--- config.mk ---
export PLATFORM = ihp-sg13g2
export DESIGN_NAME = uart_receiver
export DESIGN_NICKNAME = d
export VERILOG_FILES = /design/src/rtl/uart_pkg.sv /design/src/rtl/uart_receiver_shift.sv /design/src/rtl/uart_receiver.sv
export SDC_FILE = /design/constraint.sdc
export NUM_CORES = 1
export LEC_CHECK = 0
export ABC_AREA = 1
export BUFFER_PORTS_ARGS = -buffer_cell sg13g2_buf_2
export CAP_MARGIN = 15
export CORE_MARGIN = 25
export CORE_UTILIZATION = 50
export CTS_BUF_LIST = sg13g2_buf_16
export DETAILED_ROUTE_END_ITERATION = 6
export GPL_ROUTABILITY_DRIVEN = 0
export PLACE_DENSITY = 0.79
export SLEW_MARGIN = 20
export SYNTH_ARGS = -nofsm -noshare
export SYNTH_HDL_FRONTEND = slang
export SYNTH_HIERARCHICAL = 1
export SYNTH_SLANG_ARGS = --single-unit
--- constraint.sdc ---
create_clock -name uart_receiver_clock -period 1.2 [get_ports uart_receiver_clock]
set_clock_uncertainty 0.05 [all_clocks]
set_input_delay 0 -clock uart_receiver_clock [delete_from_list [all_inputs] [get_ports uart_receiver_clock]]
set_output_delay 0 -clock uart_receiver_clock [all_outputs]
set_load 0.1 [all_outputs]
--- src/rtl/uart_pkg.sv ---
// Shared link definitions for the btint matrix UART pair.
// Geometry, FSM states and element indexing live here so both link ends agree.
package uart_pkg;

   localparam int ROWS             = 4;
   localparam int COLS             = 4;
   localparam int DIGITS           = 8;
   localparam int DIGITS_PER_FRAME = 4;
   localparam int STOP_BITS        = 2;

   typedef enum logic [1:0] {
      IDLE,
      DATA,
      STOP
   } rx_state_t;

   // Flat element slot: row 0 / column 0 sits in the most significant slot.
   function automatic logic [3:0] element_index(input logic [1:0] r, input logic [1:0] c);
      return 4'((ROWS - 1 - int'(r)) * COLS + (COLS - 1 - int'(c)));
   endfunction

endpackage

--- src/rtl/uart_receiver_shift.sv ---
// Digit-pair deserializer: counts the 8 DATA bits of a frame and builds the
// a and b nibbles (even bit index -> a digit, odd bit index -> b digit).
module uart_receiver_shift
   import uart_pkg::*;
(
   input  logic                        uart_receiver_clock,
   input  logic                        uart_receiver_reset_active_low,
   input  logic                        shift_en,
   input  logic                        serial_bit,
   output logic [DIGITS_PER_FRAME-1:0] a_nibble,
   output logic [DIGITS_PER_FRAME-1:0] b_nibble,
   output logic                        last_bit
);

   logic [2:0] bit_idx;

   always_ff @(posedge uart_receiver_clock or negedge uart_receiver_reset_active_low) begin
      if (!uart_receiver_reset_active_low) begin
         bit_idx  <= '0;
         a_nibble <= '0;
         b_nibble <= '0;
      end else if (shift_en) begin
         if (bit_idx[0])
            b_nibble[bit_idx[2:1]] <= serial_bit;
         else
            a_nibble[bit_idx[2:1]] <= serial_bit;
         bit_idx <= bit_idx + 3'd1;
      end
   end

   assign last_bit = (bit_idx == 3'd7);

endmodule

--- src/rtl/uart_receiver.sv ---
// Receives one 4x4 btint matrix column (two 11-bit frames per element) and
// commits each element into the held output matrix. Framing check is enabled
// by defining UART_RECEIVER_FRAMING_CHECK_EN.
module uart_receiver
   import uart_pkg::*;
(
   input  logic               uart_receiver_clock,
   input  logic               uart_receiver_reset_active_low,
   input  logic               uart_receiver_input,
   input  logic signed [31:0] uart_receiver_column,
   output logic [127:0]       uart_receiver_output_btint_a,
   output logic [127:0]       uart_receiver_output_btint_b,
   output logic [31:0]        uart_receiver_output_overflow,
   output logic               uart_receiver_output_valid,
   output logic               uart_receiver_framing_error
);

   rx_state_t          state, next_state;
   logic [1:0]         row;
   logic               half;
   logic               stop_cnt;
   logic signed [31:0] col_q;
   logic [DIGITS-1:0]  shadow_a, shadow_b;
   logic               elem_bad;
   logic [3:0]         a_nib, b_nib;
   logic               last_bit, shift_en, stop_bad, frame_done;

   logic               commit_q, commit_ok, commit_flag, last_col_q, stop_bad_q;
   logic [DIGITS-1:0]  commit_a, commit_b;
   logic [1:0]         commit_row, commit_col;
   logic [3:0]         elem_idx;
   logic [6:0]         digit_lsb;
   logic [4:0]         ovf_lsb;

   uart_receiver_shift u_shift (
      .uart_receiver_clock            (uart_receiver_clock),
      .uart_receiver_reset_active_low (uart_receiver_reset_active_low),
      .shift_en                       (shift_en),
      .serial_bit                     (uart_receiver_input),
      .a_nibble                       (a_nib),
      .b_nibble                       (b_nib),
      .last_bit                       (last_bit)
   );

   assign frame_done = (state == STOP) && (stop_cnt == 1'(STOP_BITS - 1));

`ifdef UART_RECEIVER_FRAMING_CHECK_EN
   assign stop_bad = (state == STOP) && !uart_receiver_input;
`else
   assign stop_bad = 1'b0;
`endif

   always_ff @(posedge uart_receiver_clock or negedge uart_receiver_reset_active_low) begin
      if (!uart_receiver_reset_active_low)
         state <= IDLE;
      else
         state <= next_state;
   end

   always_comb begin
      next_state = state;
      shift_en   = 1'b0;
      case (state)
         IDLE: if (!uart_receiver_input) next_state = DATA;
         DATA: begin
            shift_en = 1'b1;
            if (last_bit) next_state = STOP;
         end
         STOP: if (frame_done) next_state = IDLE;
         default: next_state = IDLE;
      endcase
   end

   // Element assembly; a finished element is staged one cycle before it hits the matrix.
   always_ff @(posedge uart_receiver_clock or negedge uart_receiver_reset_active_low) begin
      if (!uart_receiver_reset_active_low) begin
         row         <= '0;
         half        <= 1'b0;
         stop_cnt    <= 1'b0;
         col_q       <= '0;
         shadow_a    <= '0;
         shadow_b    <= '0;
         elem_bad    <= 1'b0;
         commit_q    <= 1'b0;
         commit_ok   <= 1'b0;
         commit_flag <= 1'b0;
         commit_a    <= '0;
         commit_b    <= '0;
         commit_row  <= '0;
         commit_col  <= '0;
         last_col_q  <= 1'b0;
         stop_bad_q  <= 1'b0;
      end else begin
         commit_q   <= 1'b0;
         last_col_q <= 1'b0;
         stop_bad_q <= stop_bad;
         if (state == IDLE && !uart_receiver_input && row == 2'd0 && !half)
            col_q <= uart_receiver_column;
         if (state == STOP) begin
            stop_cnt <= stop_cnt + 1'b1;
            if (stop_cnt == 1'b0) begin
               shadow_a[{half, 2'b00} +: 4] <= a_nib;
               shadow_b[{half, 2'b00} +: 4] <= b_nib;
            end
            if (stop_bad) elem_bad <= 1'b1;
            if (frame_done) begin
               if (!half) begin
                  half <= 1'b1;
               end else begin
                  half        <= 1'b0;
                  row         <= row + 2'd1;
                  elem_bad    <= 1'b0;
                  commit_q    <= 1'b1;
                  commit_ok   <= (col_q >= 0) && (col_q <= 3);
                  commit_flag <= elem_bad | stop_bad;
                  commit_a    <= shadow_a;
                  commit_b    <= shadow_b;
                  commit_row  <= row;
                  commit_col  <= col_q[1:0];
                  last_col_q  <= (row == 2'd3);
               end
            end
         end
      end
   end

   assign elem_idx  = element_index(commit_row, commit_col);
   assign digit_lsb = {elem_idx, 3'b000};
   assign ovf_lsb   = {elem_idx, 1'b0};

   always_ff @(posedge uart_receiver_clock or negedge uart_receiver_reset_active_low) begin
      if (!uart_receiver_reset_active_low) begin
         uart_receiver_output_btint_a  <= '0;
         uart_receiver_output_btint_b  <= '0;
         uart_receiver_output_overflow <= '0;
         uart_receiver_output_valid    <= 1'b0;
         uart_receiver_framing_error   <= 1'b0;
      end else begin
         uart_receiver_output_valid  <= last_col_q;
         uart_receiver_framing_error <= stop_bad_q;
         if (commit_q && commit_ok) begin
            uart_receiver_output_btint_a[digit_lsb +: 8]  <= commit_a;
            uart_receiver_output_btint_b[digit_lsb +: 8]  <= commit_b;
            uart_receiver_output_overflow[ovf_lsb +: 2] <= commit_flag ? 2'b11 : 2'b00;
         end
      end
   end

endmodule
--- ihp-sg13g2_excerpts/config.mk ---
# Some lines of ihp-sg13g2/config.mk
# The design's config.mk overrides what is set with ?=.
export DONT_USE_CELLS += \
sg13g2_lgcp_1 \
sg13g2_sighold \
sg13g2_slgcp_1 \
sg13g2_dfrbp_2
export MIN_ROUTING_LAYER    ?= Metal2
export MAX_ROUTING_LAYER    ?= Metal5
--- ihp-sg13g2_excerpts/tech.lef ---
# Some lines of ihp-sg13g2/lef/sg13g2_tech.lef
LAYER Metal1
  TYPE ROUTING ;
  DIRECTION HORIZONTAL ;
  PITCH 0.42 ;
  WIDTH 0.16 ;
END Metal1
LAYER Metal2
  TYPE ROUTING ;
  DIRECTION VERTICAL ;
  PITCH 0.48 ;
  WIDTH 0.20 ;
END Metal2
LAYER Metal3
  TYPE ROUTING ;
  DIRECTION HORIZONTAL ;
  PITCH 0.42 ;
  WIDTH 0.20 ;
END Metal3
LAYER Metal4
  TYPE ROUTING ;
  DIRECTION VERTICAL ;
  PITCH 0.48 ;
  WIDTH 0.20 ;
END Metal4
LAYER Metal5
  TYPE ROUTING ;
  DIRECTION HORIZONTAL ;
  PITCH 0.42 ;
  WIDTH 0.20 ;
END Metal5
# Some lines of ihp-sg13g2/lef/sg13g2_stdcell.lef
SITE CoreSite
  CLASS CORE ;
  SIZE 0.48 BY 3.78 ;
END CoreSite
--- ihp-sg13g2_excerpts/setRC.tcl ---
# Some lines of ihp-sg13g2/setRC.tcl
# kohm/um and pF/um, for estimates until the routed wires are extracted.
set_layer_rc -layer Metal2 -resistance 2.53519E-03 -capacitance 1.69121E-04
set_layer_rc -layer Metal3 -resistance 1.54329E-03 -capacitance 1.82832E-04
set_layer_rc -layer Metal4 -resistance 6.31424E-04 -capacitance 1.66454E-04
set_layer_rc -layer Metal5 -resistance 6.84051E-04 -capacitance 8.57431E-05
set_wire_rc -signal -resistance 2.07259E-03 -capacitance 1.73072E-04
set_wire_rc -clock -resistance 2.48603E-03 -capacitance 1.44812E-04
--- ihp-sg13g2_excerpts/cells.lib ---
/* An excerpt, not the whole library; the values are those that the flow read. It holds, for a
   selection of cell families, the type with the most instances after synthesis. It also covers part
   of the worst setup path after layout. Some of that path's arcs have their delay table, in full.
   The other tables are samples, cut to their first index points. Everything else is left out. */
/* ihp-sg13g2/lib/sg13g2_stdcell_typ_1p20V_25C.lib */
library (sg13g2_stdcell_typ_1p20V_25C) {
  delay_model : table_lookup;
  capacitive_load_unit (1,pf);
  leakage_power_unit : "1pW";
  time_unit : "1ns";
  voltage_unit : "1V";
  input_threshold_pct_fall : 50;
  input_threshold_pct_rise : 50;
  nom_temperature : 25;
  nom_voltage : 1.2;
  output_threshold_pct_fall : 50;
  output_threshold_pct_rise : 50;
  slew_lower_threshold_pct_fall : 20;
  slew_lower_threshold_pct_rise : 20;
  slew_upper_threshold_pct_fall : 80;
  slew_upper_threshold_pct_rise : 80;
  operating_conditions (sg13g2_stdcell_typ_1p20V_25C) {
    process : 1;
    temperature : 25;
    voltage : 1.2;
  }
  power_lut_template (POWER_7x7ds1) {
    variable_1 : input_transition_time;
    variable_2 : total_output_net_capacitance;
  }
  lu_table_template (TIMING_DELAY_7x7ds1) {
    variable_1 : input_net_transition;
    variable_2 : total_output_net_capacitance;
  }
  power_lut_template (passive_POWER_7x1ds1) {
    variable_1 : input_transition_time;
  }
  cell (sg13g2_dfrbpq_1) {
    area : 48.9888;
    cell_leakage_power : 510.516;
    pin (Q) {
      direction : "output";
      function : "IQ";
    }
    pin (CLK) {
      direction : "input";
      capacitance : 0.00276968;
      internal_power () {
        rise_power (passive_POWER_7x1ds1) {
          index_1 ("0.0186, 0.0966, 0.174");
          values ( \
            "0.0110468, 0.0106605, 0.0106869" \
          );
        }
      }
    }
    pin (D) {
      direction : "input";
      capacitance : 0.00141962;
    }
    pin (RESET_B) {
      direction : "input";
      capacitance : 0.00508666;
    }
    ff (IQ,IQN) {
      clear : "RESET_B'";
      clocked_on : "CLK";
      next_state : "D";
    }
  }
  cell (sg13g2_dfrbpq_2) {
    area : 50.8032;
    pin (Q) {
      direction : "output";
      function : "IQ";
      timing () {
        related_pin : "CLK";
        timing_sense : non_unate;
        timing_type : rising_edge;
        cell_rise (TIMING_DELAY_7x7ds1) {
          index_1 ("0.0186, 0.0966, 0.174, 0.3294, 0.6408, 1.263, 2.5074");
          index_2 ("0.001, 0.0468, 0.078, 0.1296, 0.216, 0.36, 0.6");
          values ( \
            "0.167479, 0.239245, 0.282804, 0.354412, 0.474129, 0.673521, 1.006", \
            "0.205028, 0.276785, 0.320311, 0.392013, 0.511729, 0.711206, 1.04357", \
            "0.230715, 0.302456, 0.345941, 0.417511, 0.537241, 0.736556, 1.0695", \
            "0.269105, 0.340814, 0.384362, 0.455974, 0.575667, 0.774967, 1.10725", \
            "0.3243, 0.396061, 0.439583, 0.511148, 0.630938, 0.830225, 1.16242", \
            "0.400433, 0.47233, 0.515871, 0.587529, 0.707205, 0.906748, 1.23883", \
            "0.502744, 0.575123, 0.618683, 0.690349, 0.810033, 1.00941, 1.34157" \
          );
        }
      }
    }
    pin (CLK) {
      direction : "input";
      capacitance : 0.00277906;
    }
    pin (D) {
      direction : "input";
      capacitance : 0.00142328;
    }
    pin (RESET_B) {
      direction : "input";
      capacitance : 0.00513072;
    }
    ff (IQ,IQN) {
      clear : "RESET_B'";
      clocked_on : "CLK";
      next_state : "D";
    }
  }
  cell (sg13g2_inv_1) {
    area : 5.4432;
    cell_leakage_power : 63.0032;
    pin (Y) {
      direction : "output";
      function : "!(A)";
    }
    pin (A) {
      direction : "input";
      capacitance : 0.00286745;
    }
  }
  cell (sg13g2_inv_8) {
    area : 18.144;
    pin (Y) {
      direction : "output";
      function : "!(A)";
      timing () {
        related_pin : "A";
        timing_sense : negative_unate;
        timing_type : combinational;
        cell_rise (TIMING_DELAY_7x7ds1) {
          index_1 ("0.0186, 0.0966, 0.174, 0.3294, 0.6408, 1.263, 2.5074");
          index_2 ("0.001, 0.1872, 0.312, 0.5184, 0.864, 1.44, 2.4");
          values ( \
            "0.0163317, 0.0846279, 0.12808, 0.199868, 0.319812, 0.520044, 0.853016", \
            "0.0300496, 0.127015, 0.172225, 0.244338, 0.364367, 0.565383, 0.897713", \
            "0.0366033, 0.160663, 0.211124, 0.285928, 0.406703, 0.606652, 0.940107", \
            "0.0441293, 0.212411, 0.276005, 0.363332, 0.492021, 0.694798, 1.02802", \
            "0.0523154, 0.28743, 0.373348, 0.487656, 0.642536, 0.864862, 1.20697", \
            "0.0593359, 0.384414, 0.507394, 0.663035, 0.869787, 1.14378, 1.53119", \
            "0.062054, 0.504316, 0.679407, 0.904246, 1.1909, 1.56416, 2.05753" \
          );
        }
      }
    }
    pin (A) {
      direction : "input";
      capacitance : 0.0224507;
    }
  }
  cell (sg13g2_nand2_1) {
    area : 7.2576;
    cell_leakage_power : 81.2456;
    pin (Y) {
      direction : "output";
      function : "!(A*B)";
      internal_power () {
        related_pin : "B";
        rise_power (POWER_7x7ds1) {
          index_1 ("0.0186, 0.0966, 0.174");
          index_2 ("0.001, 0.0234");
          values ( \
            "0.00191815, 0.00206323", \
            "0.00176814, 0.00192937", \
            "0.00188254, 0.00186873" \
          );
        }
      }
    }
    pin (A) {
      direction : "input";
      capacitance : 0.00288593;
    }
    pin (B) {
      direction : "input";
      capacitance : 0.00297812;
    }
  }
  cell (sg13g2_nand2_2) {
    area : 10.8864;
    pin (Y) {
      direction : "output";
      function : "!(A*B)";
      timing () {
        related_pin : "B";
        timing_sense : negative_unate;
        timing_type : combinational;
        cell_fall (TIMING_DELAY_7x7ds1) {
          index_1 ("0.0186, 0.0966, 0.174, 0.3294, 0.6408, 1.263, 2.5074");
          index_2 ("0.001, 0.0468, 0.078, 0.1296, 0.216, 0.36, 0.6");
          values ( \
            "0.0335398, 0.133185, 0.199677, 0.309473, 0.493418, 0.799786, 1.31017", \
            "0.0573555, 0.170153, 0.237361, 0.347459, 0.53152, 0.838136, 1.34871", \
            "0.0707263, 0.201703, 0.271956, 0.383336, 0.567648, 0.874229, 1.38559", \
            "0.0874377, 0.253501, 0.332187, 0.450887, 0.638709, 0.946017, 1.45676", \
            "0.109149, 0.33448, 0.431088, 0.567201, 0.771483, 1.08904, 1.60204", \
            "0.141235, 0.454795, 0.580609, 0.752435, 0.993675, 1.34648, 1.8855", \
            "0.190172, 0.620193, 0.797667, 1.02807, 1.33693, 1.76615, 2.37824" \
          );
        }
      }
    }
    pin (A) {
      direction : "input";
      capacitance : 0.00559162;
    }
    pin (B) {
      direction : "input";
      capacitance : 0.00571313;
    }
  }
  cell (sg13g2_nor2_1) {
    area : 7.2576;
    cell_leakage_power : 82.9235;
    pin (Y) {
      direction : "output";
      function : "!(A+B)";
    }
    pin (A) {
      direction : "input";
      capacitance : 0.00304068;
    }
    pin (B) {
      direction : "input";
      capacitance : 0.00291906;
    }
  }
  cell (sg13g2_o21ai_1) {
    area : 9.072;
    cell_leakage_power : 126.64;
    pin (Y) {
      direction : "output";
      function : "!((A1+A2)*B1)";
    }
    pin (A1) {
      direction : "input";
      capacitance : 0.00337155;
    }
    pin (A2) {
      direction : "input";
      capacitance : 0.0033406;
    }
    pin (B1) {
      direction : "input";
      capacitance : 0.00320963;
    }
  }
}
# ---- Word level (Yosys, flattened, before mapping)
# Cells that the tools add are included.
dict set report classes {
  n_addsub 9
  magnitude_cmp 4
  n_eq_ne 7
  n_shift 8
  muxes 24
  bitwise 2
  n_reduce_logical 17
}
# op count
set op_table {}
lappend op_table {{$bwmux W128} 2}
lappend op_table {{$shiftx A8 B9 Y128} 2}
lappend op_table {{$shift A8 B9 Y128 const A} 1}
lappend op_table {{$bwmux W32} 1}
lappend op_table {{$ge A32 B1 Y1 const B} 1}
lappend op_table {{$le A32 B3 Y1 const B} 1}
lappend op_table {{$shift A2 B7 Y32 const A} 1}
lappend op_table {{$shiftx A2 B7 Y32} 1}
lappend op_table {{$bwmux W8} 2}
lappend op_table {{$shiftx A4 B5 Y8} 2}
lappend op_table {{$mux W1} 11}
lappend op_table {{$neg A7 Y9} 1}
lappend op_table {{$bwmux W4} 2}
lappend op_table {{$mux W2} 4}
lappend op_table {{$reduce_and A2 Y1} 4}
lappend op_table {{$shift A4 B5 Y8 const A} 1}
lappend op_table {{$logic_and A1 B1 Y1} 7}
lappend op_table {{$neg A5 Y7} 1}
lappend op_table {{$ne A2 B2 Y1 const B} 3}
lappend op_table {{$pmux W2 S3} 1}
lappend op_table {{$reduce_and A3 Y1} 2}
lappend op_table {{$neg A3 Y5} 1}
lappend op_table {{$add A4 B3 Y4} 1}
lappend op_table {{$eq A2 B2 Y1 const B} 2}
lappend op_table {{other kinds (13)} 16}
dict set report totals {
  regBits 379
  in_bits 35
  out_inout_bits 290
}

# ---- Logic depth before layout (Yosys ltp)
dict set report logic_depth {
  depth_word 5
  depth_mapped 11
  depth_no_buf 8
}

# ---- By module
# The synthesis kept the hierarchy.
# mod instances cells_each area_per_inst_um2
set modules_own_cells {}
lappend modules_own_cells {uart_receiver 1 1482 26018.5}
lappend modules_own_cells {uart_receiver_shift 1 59 939.9}

# ---- Worst setup path before layout
# Ideal clock, no wire load.
dict set report synth_timing {
  path_kind {register to register}
  from {register commit_row[0]}
  to {register uart_receiver_output_btint_a[38]}
  setup_ps 119
  t_arrival_ps 970
  path_slack_ps 60
  stages_incl_launch_ff 12
  path_buffers 5
  period_less_slack_ps 1140
  path_cell_list {dfrbpq_1 buf_8 nand3_1 nand2_2 buf_8 nand3_1 buf_8 nor2b_2 buf_8 buf_8 nand2b_2 nand2_1}
}
dict set report synth_via {
  elab_chain_len 5
  elab_cells_between_ends 6
}
# item line_no
set synth_rtl {}
lappend synth_rtl {{from (decl)} uart_receiver.sv:30} ;# logic [1:0] commit_row, commit_col;
lappend synth_rtl {{from (signal assigned)} uart_receiver.sv:118} ;# commit_row <= row;
lappend synth_rtl {{$sub A2 B2 Y2 (*)} uart_pkg.sv:19} ;# return 4'((ROWS - 1 - int'(r)) * COLS + (COLS - 1 - int'(c)));
lappend synth_rtl {{$add A4 B3 Y4 (*)} uart_pkg.sv:19}
lappend synth_rtl {{$neg A7 Y9 (*)} uart_receiver.sv:142} ;# uart_receiver_output_btint_a[digit_lsb +: 8] <= commit_a;
lappend synth_rtl {{$shiftx A8 B9 Y128 / $shift A8 B9 Y128 (equally long branches)} uart_receiver.sv:142}
lappend synth_rtl {{$bwmux W128 (*)} uart_receiver.sv:142}
lappend synth_rtl {{to (signal, indexed assignment)} uart_receiver.sv:142}
lappend synth_rtl {{to (decl)} uart_receiver.sv:11} ;# output logic [127:0] uart_receiver_output_btint_a,
# Mark *: on every way between the ends. The rest lies on a longest branch, timed or not.
# A chain may end at the register's enable or synchronous reset.

# ---- Worst setup path in the final report
dict set report layout_timing {
  from {register commit_col[1]}
  to {register uart_receiver_output_btint_b[2]}
}
dict set report layout_via {
  elab_chain_len 5
  elab_cells_between_ends 6
}
# item line_no
set layout_rtl {}
lappend layout_rtl {{from (decl)} uart_receiver.sv:30}
lappend layout_rtl {{from (signal assigned)} uart_receiver.sv:119} ;# commit_col <= col_q[1:0];
lappend layout_rtl {{$sub A2 B2 Y3 (*)} uart_pkg.sv:19}
lappend layout_rtl {{$add A4 B3 Y4 (*)} uart_pkg.sv:19}
lappend layout_rtl {{$neg A7 Y9 (*)} uart_receiver.sv:143} ;# uart_receiver_output_btint_b[digit_lsb +: 8] <= commit_b;
lappend layout_rtl {{$shiftx A8 B9 Y128 / $shift A8 B9 Y128 (equally long branches)} uart_receiver.sv:143}
lappend layout_rtl {{$bwmux W128 (*)} uart_receiver.sv:143}
lappend layout_rtl {{to (signal, indexed assignment)} uart_receiver.sv:143}
lappend layout_rtl {{to (decl)} uart_receiver.sv:12} ;# output logic [127:0] uart_receiver_output_btint_b,
# Marks and branches as above.

# ---- Cells and area after synthesis, for the excerpt's cell types
# cell count total_area_um2
set synth_cells_by_type {}
lappend synth_cells_by_type {nand2_1 536 3890.1}
lappend synth_cells_by_type {dfrbpq_1 345 16901.1}
lappend synth_cells_by_type {o21ai_1 145 1315.4}
lappend synth_cells_by_type {nor2_1 130 943.5}
lappend synth_cells_by_type {inv_1 96 522.5}
lappend synth_cells_by_type {nand2_2 13 141.5}
lappend synth_cells_by_type {{types not in the excerpt (22)} 276 3244.1}
lappend synth_cells_by_type {{all cells} 1541 26958.4}

# ---- Slew, load and delay along the final worst setup path
# Extracted parasitics: loads include the wires, and delays are computed at the effective capacitance, not at the whole load.
dict set report layout_path_start {
  path_kind {register to register}
  launch_clk_at_ns 0.2651
}
# cell arc edges input_wire_delay_ns input_transition_ns fanout load_pF cell_delay_ns
set layout_arcs {}
lappend layout_arcs {dfrbpq_2 {CLK -> Q} {rise -> rise} 0.0000 0.0246 3 0.0173 0.1958}
lappend layout_arcs {nand2_2 {B -> Y} {rise -> fall} 0.0004 0.0479 2 0.0131 0.0702}
lappend layout_arcs {nor2_2 {A -> Y} {fall -> rise} 0.0002 0.0540 2 0.0129 0.0871}
lappend layout_arcs {nand2_2 {A -> Y} {rise -> fall} 0.0002 0.0706 4 0.0339 0.1237}
lappend layout_arcs {buf_8 {A -> X} {fall -> fall} 0.0004 0.1163 2 0.0334 0.1179}
lappend layout_arcs {inv_8 {A -> Y} {fall -> rise} 0.0009 0.0306 3 0.0220 0.0265}
lappend layout_arcs {nand2_2 {A -> Y} {rise -> fall} 0.0003 0.0205 6 0.0498 0.1347}
lappend layout_arcs {buf_4 {A -> X} {fall -> fall} 0.0018 0.1560 7 0.0311 0.1404}
lappend layout_arcs {nand2_1 {A -> Y} {fall -> rise} 0.0002 0.0415 1 0.0091 0.0544}
lappend layout_arcs {o21ai_1 {B1 -> Y} {rise -> fall} 0.0001 0.0522 1 0.0072 0.0678}
dict set report layout_capture {
  t_arrival_ns 1.2883
  required_time_ns 1.2879
  path_slack_ns -0.0004
}

==> run_results.csv <==
group,metric,value,unit
drt,vias,12570,
final_layout,drive_gt1_share,28.31,%
global_routing,grt_start_max_net_pins,9,
synthesis,syn_area,26960,µm²
clocking,cts_tree,"built",
setup_path,crit_fanout,7,
sta,finalMaxSlewViolations,0,
sta,drv_fanout,0,
sta,worstMarginPinSlew,0.2754,ns
synthesis,syn_area_per_cell,17.49,µm²
placed_design,dpl.hpwl,50.73,mm
die,die_area,79640,µm²
synthesis,synth_cell_types,28,
setup_path,worstPathArrival,1.29,ns
die,start_util,50.53,%
final_layout,nets,2140,
sta,finalHoldViolCount,0,
sta,setup_violations,1,
pwr,ir_drop,0.02574,V
setup_path,critPathRequiredTime,1.29,ns
final_layout,area_growth,29.25,%
clocking,cts.htree.levels,3,
global_routing,grtUsageTotal,10.50,%
die,fp.dieW,282.2,µm
final_layout,mostFrequentLayoutCells,"nand2_1 (507), buf_2 (358), dfrbpq_1 (341)",
drt,dr_wl_metal4,2.935,mm
synthesis,synth_comb_area_leader,"simple AND/OR/NAND/NOR gates",
drt,viasPerCell,5.960,
drt,first_pass_iters,5,
pwr,p_leak,1.453,µW
job,max-cap-violations,0,
placed_design,port_buffers,291,
clocking,clockBufferDepth,3,
clocking,clk_pin_slew,0.03,ns
global_routing,overflow,0,
setup_path,crit_type,"reg2reg",
drt,drc,0,
synthesis,synth-seq-cells,345,
synthesis,synth-compound-area-share,6.475,%
drt,wl_metal3,28.54,mm
global_routing,grt_pass1_wl,96.66,mm
global_routing,grt_pass1_vias,12510,
die,rows,61,
hold_path,hp-class,"in2async",
pwr,p_per_area,872.2,nW/µm²
setup_path,endpoint_kind,"flop",
sta,post-route-period-util,100.0,%
die,die_h,282.2,µm
drt,wl_per_cell,31.66,µm
synthesis,yosysWarnings,4,
run_status,violations,"setup timing",
die,taps,0,
clocking,numCtsBuffers,53,
sta,post-route-min-period,1.200,ns
pwr,power,30390,µW
run_status,status,"finished with violations",
clocking,clock_sinks,345,
synthesis,syn_inst,1541,
synthesis,synthMuxAreaShare,1.548,%
sta,worst_slack,-0.0003597,ns
placed_design,preCtsSetupSlack,-0.03451,ns
die,coreArea,53350,µm²
drt,wl_metal2,35.26,mm
global_routing,antenna_found_initial,0,
sta,clock.fmax,833.1,MHz
drt,ant_nets,0,
final_layout,final_common_cell,"nand2_1",
clocking,cts-root-buf,"buf_16",
drt,drt_wl_total,66.76,mm
final_layout,diodes,0,
sta,rsz0062_at_grt,"yes",
drt,drt-initial-drc-count,942,
synthesis,yosys.area_share.simple,21.53,%
synthesis,synthXorXnorAreaFrac,0.3231,%
sta,slew_headroom,89.02,%
clocking,insertion_delay,0.27,ns
setup_path,start_kind,"flop",
synthesis,synth_flop_cell,"dfrbpq_1",
synthesis,ys_seq_area_share,62.69,%
die,ios,325,
[cell families (layout without fill, tap and decap cells)]
group / after synthesis / after routing
xor+xnor: 6 / 6
buf+inv: 219 / 755
flops: 345 / 345
simple gates: 755 / 755
compound gates: 192 / 192
other cells: 1 / 33
mux: 23 / 23
[critical path, cell delays in order, from the launching register on]
cell	delay (ns)
dfrbpq_2	0.20
nand2_2	0.07
nor2_2	0.09
nand2_2	0.12
buf_8	0.12
inv_8	0.03
nand2_2	0.13
buf_4	0.14
nand2_1	0.05
o21ai_1	0.07
[timing repair]
item                                   4_1_cts  5_1_grt
setup endpoints to repair                   40      207
pin swaps                                    6       20
cloned                                       0        0
hold buffers                                33        0
endpoints found under the hold margin       33        0
gates resized for setup                      7       97
setup buffers                                5       24
[synth_stat cells, types with 3 or more instances]
cell type | count | area share (%)
a21oi_1 | 46 | 1.5
buf_1 | 44 | 1.2
buf_2 | 24 | 0.81
buf_4 | 23 | 1.2
buf_8 | 22 | 1.9
dfrbpq_1 | 345 | 63
inv_1 | 96 | 1.9
inv_2 | 7 | 0.19
inv_4 | 3 | 0.12
mux2_1 | 23 | 1.5
nand2_1 | 536 | 14
nand2_2 | 13 | 0.52
nand2b_1 | 6 | 0.20
nand2b_2 | 10 | 0.54
nand3_1 | 18 | 0.61
nand4_1 | 7 | 0.28
nor2_1 | 130 | 3.5
nor2_2 | 19 | 0.77
nor3_1 | 7 | 0.24
nor3_2 | 4 | 0.24
nor4_1 | 3 | 0.12
o21ai_1 | 145 | 4.9
xnor2_1 | 5 | 0.27
[layout make-up]
type	instances	area (µm²)
Clock buffer	58	2631
Multi-Input combinational cell	976	8199
Sequential cell	345	16910
Inverter	106	629.6
Timing Repair Buffer	590	6231
Tie cell	33	239.5
Clock inverter	1	5.443
Fill cell	2410	18500
[registers in the layout, summed over array words and instances (netlist names), 2 cells and up]
| signal | count |
|---|---|
| shadow_a | 8 |
| row | 2 |
| commit_b | 8 |
| shadow_b | 8 |
| commit_a | 8 |
| commit_col | 2 |
| u_shift/b_nibble | 4 |
| commit_row | 2 |
| uart_receiver_output_btint_b | 128 |
| u_shift/a_nibble | 4 |
| uart_receiver_output_btint_a | 128 |
| state | 2 |
| col_q | 32 |
| u_shift/bit_idx | 3 |
[metrics by stage]
stage / setup TNS, ns / cell area [µm²] / util, % / hold WS (ns) / instances
3_3_place_gp: 0 / 30970 / 58.05 / 0.1284 / 1992
4_1_cts: 0 / 34200 / 64.10 / 0.08689 / 2089
2_1_floorplan: 0 / 27190 / - / 0.04701 / 1573
5_1_grt: -1.214 / 34840 / 65.32 / 0.09010 / 2109
3_5_place_dp: -0.5102 / 30970 / 58.05 / 0.1310 / 1992
6_report: -0.0003597 / 34840 / 65.32 / 0.08884 / 2109
[metal layers]
| metal | global-route usage, % | vias to the layer above | share of wire [%] |
|---|---|---|---|
| Metal1 | - | 6181 | - |
| Metal2 | 26.52 | 6040 | 53 |
| Metal3 | 16.08 | 345 | 43 |
| Metal4 | 0.5104 | 4 | 4.4 |
| Metal5 | 0 | - | 0.042 |
[where the power goes]
group          total (µW)  internal, µW  switching (µW)
Combinational        2490           970            1520
Clock               10400          7020            3420
Sequential          17500         17100             410
Total               30400         25000            5340
[worst paths after layout]
kind,startpoint,slack [ns],cells past startpoint,end
max in group asynchronous,uart_receiver_reset_active_low,0.63,4,uart_receiver_output_btint_b[66]
hold / removal,uart_receiver_reset_active_low,0.09,2,half
min in group uart_receiver_clock,last_col_q,0.14,0,uart_receiver_output_valid
hold reg to reg,last_col_q,0.14,0,uart_receiver_output_valid
setup / recovery,commit_col[1],-0.0004,9,uart_receiver_output_btint_b[2]
setup reg to reg,commit_col[1],-0.0004,9,uart_receiver_output_btint_b[2]
Note: power is estimated with default switching activity, not from simulation.
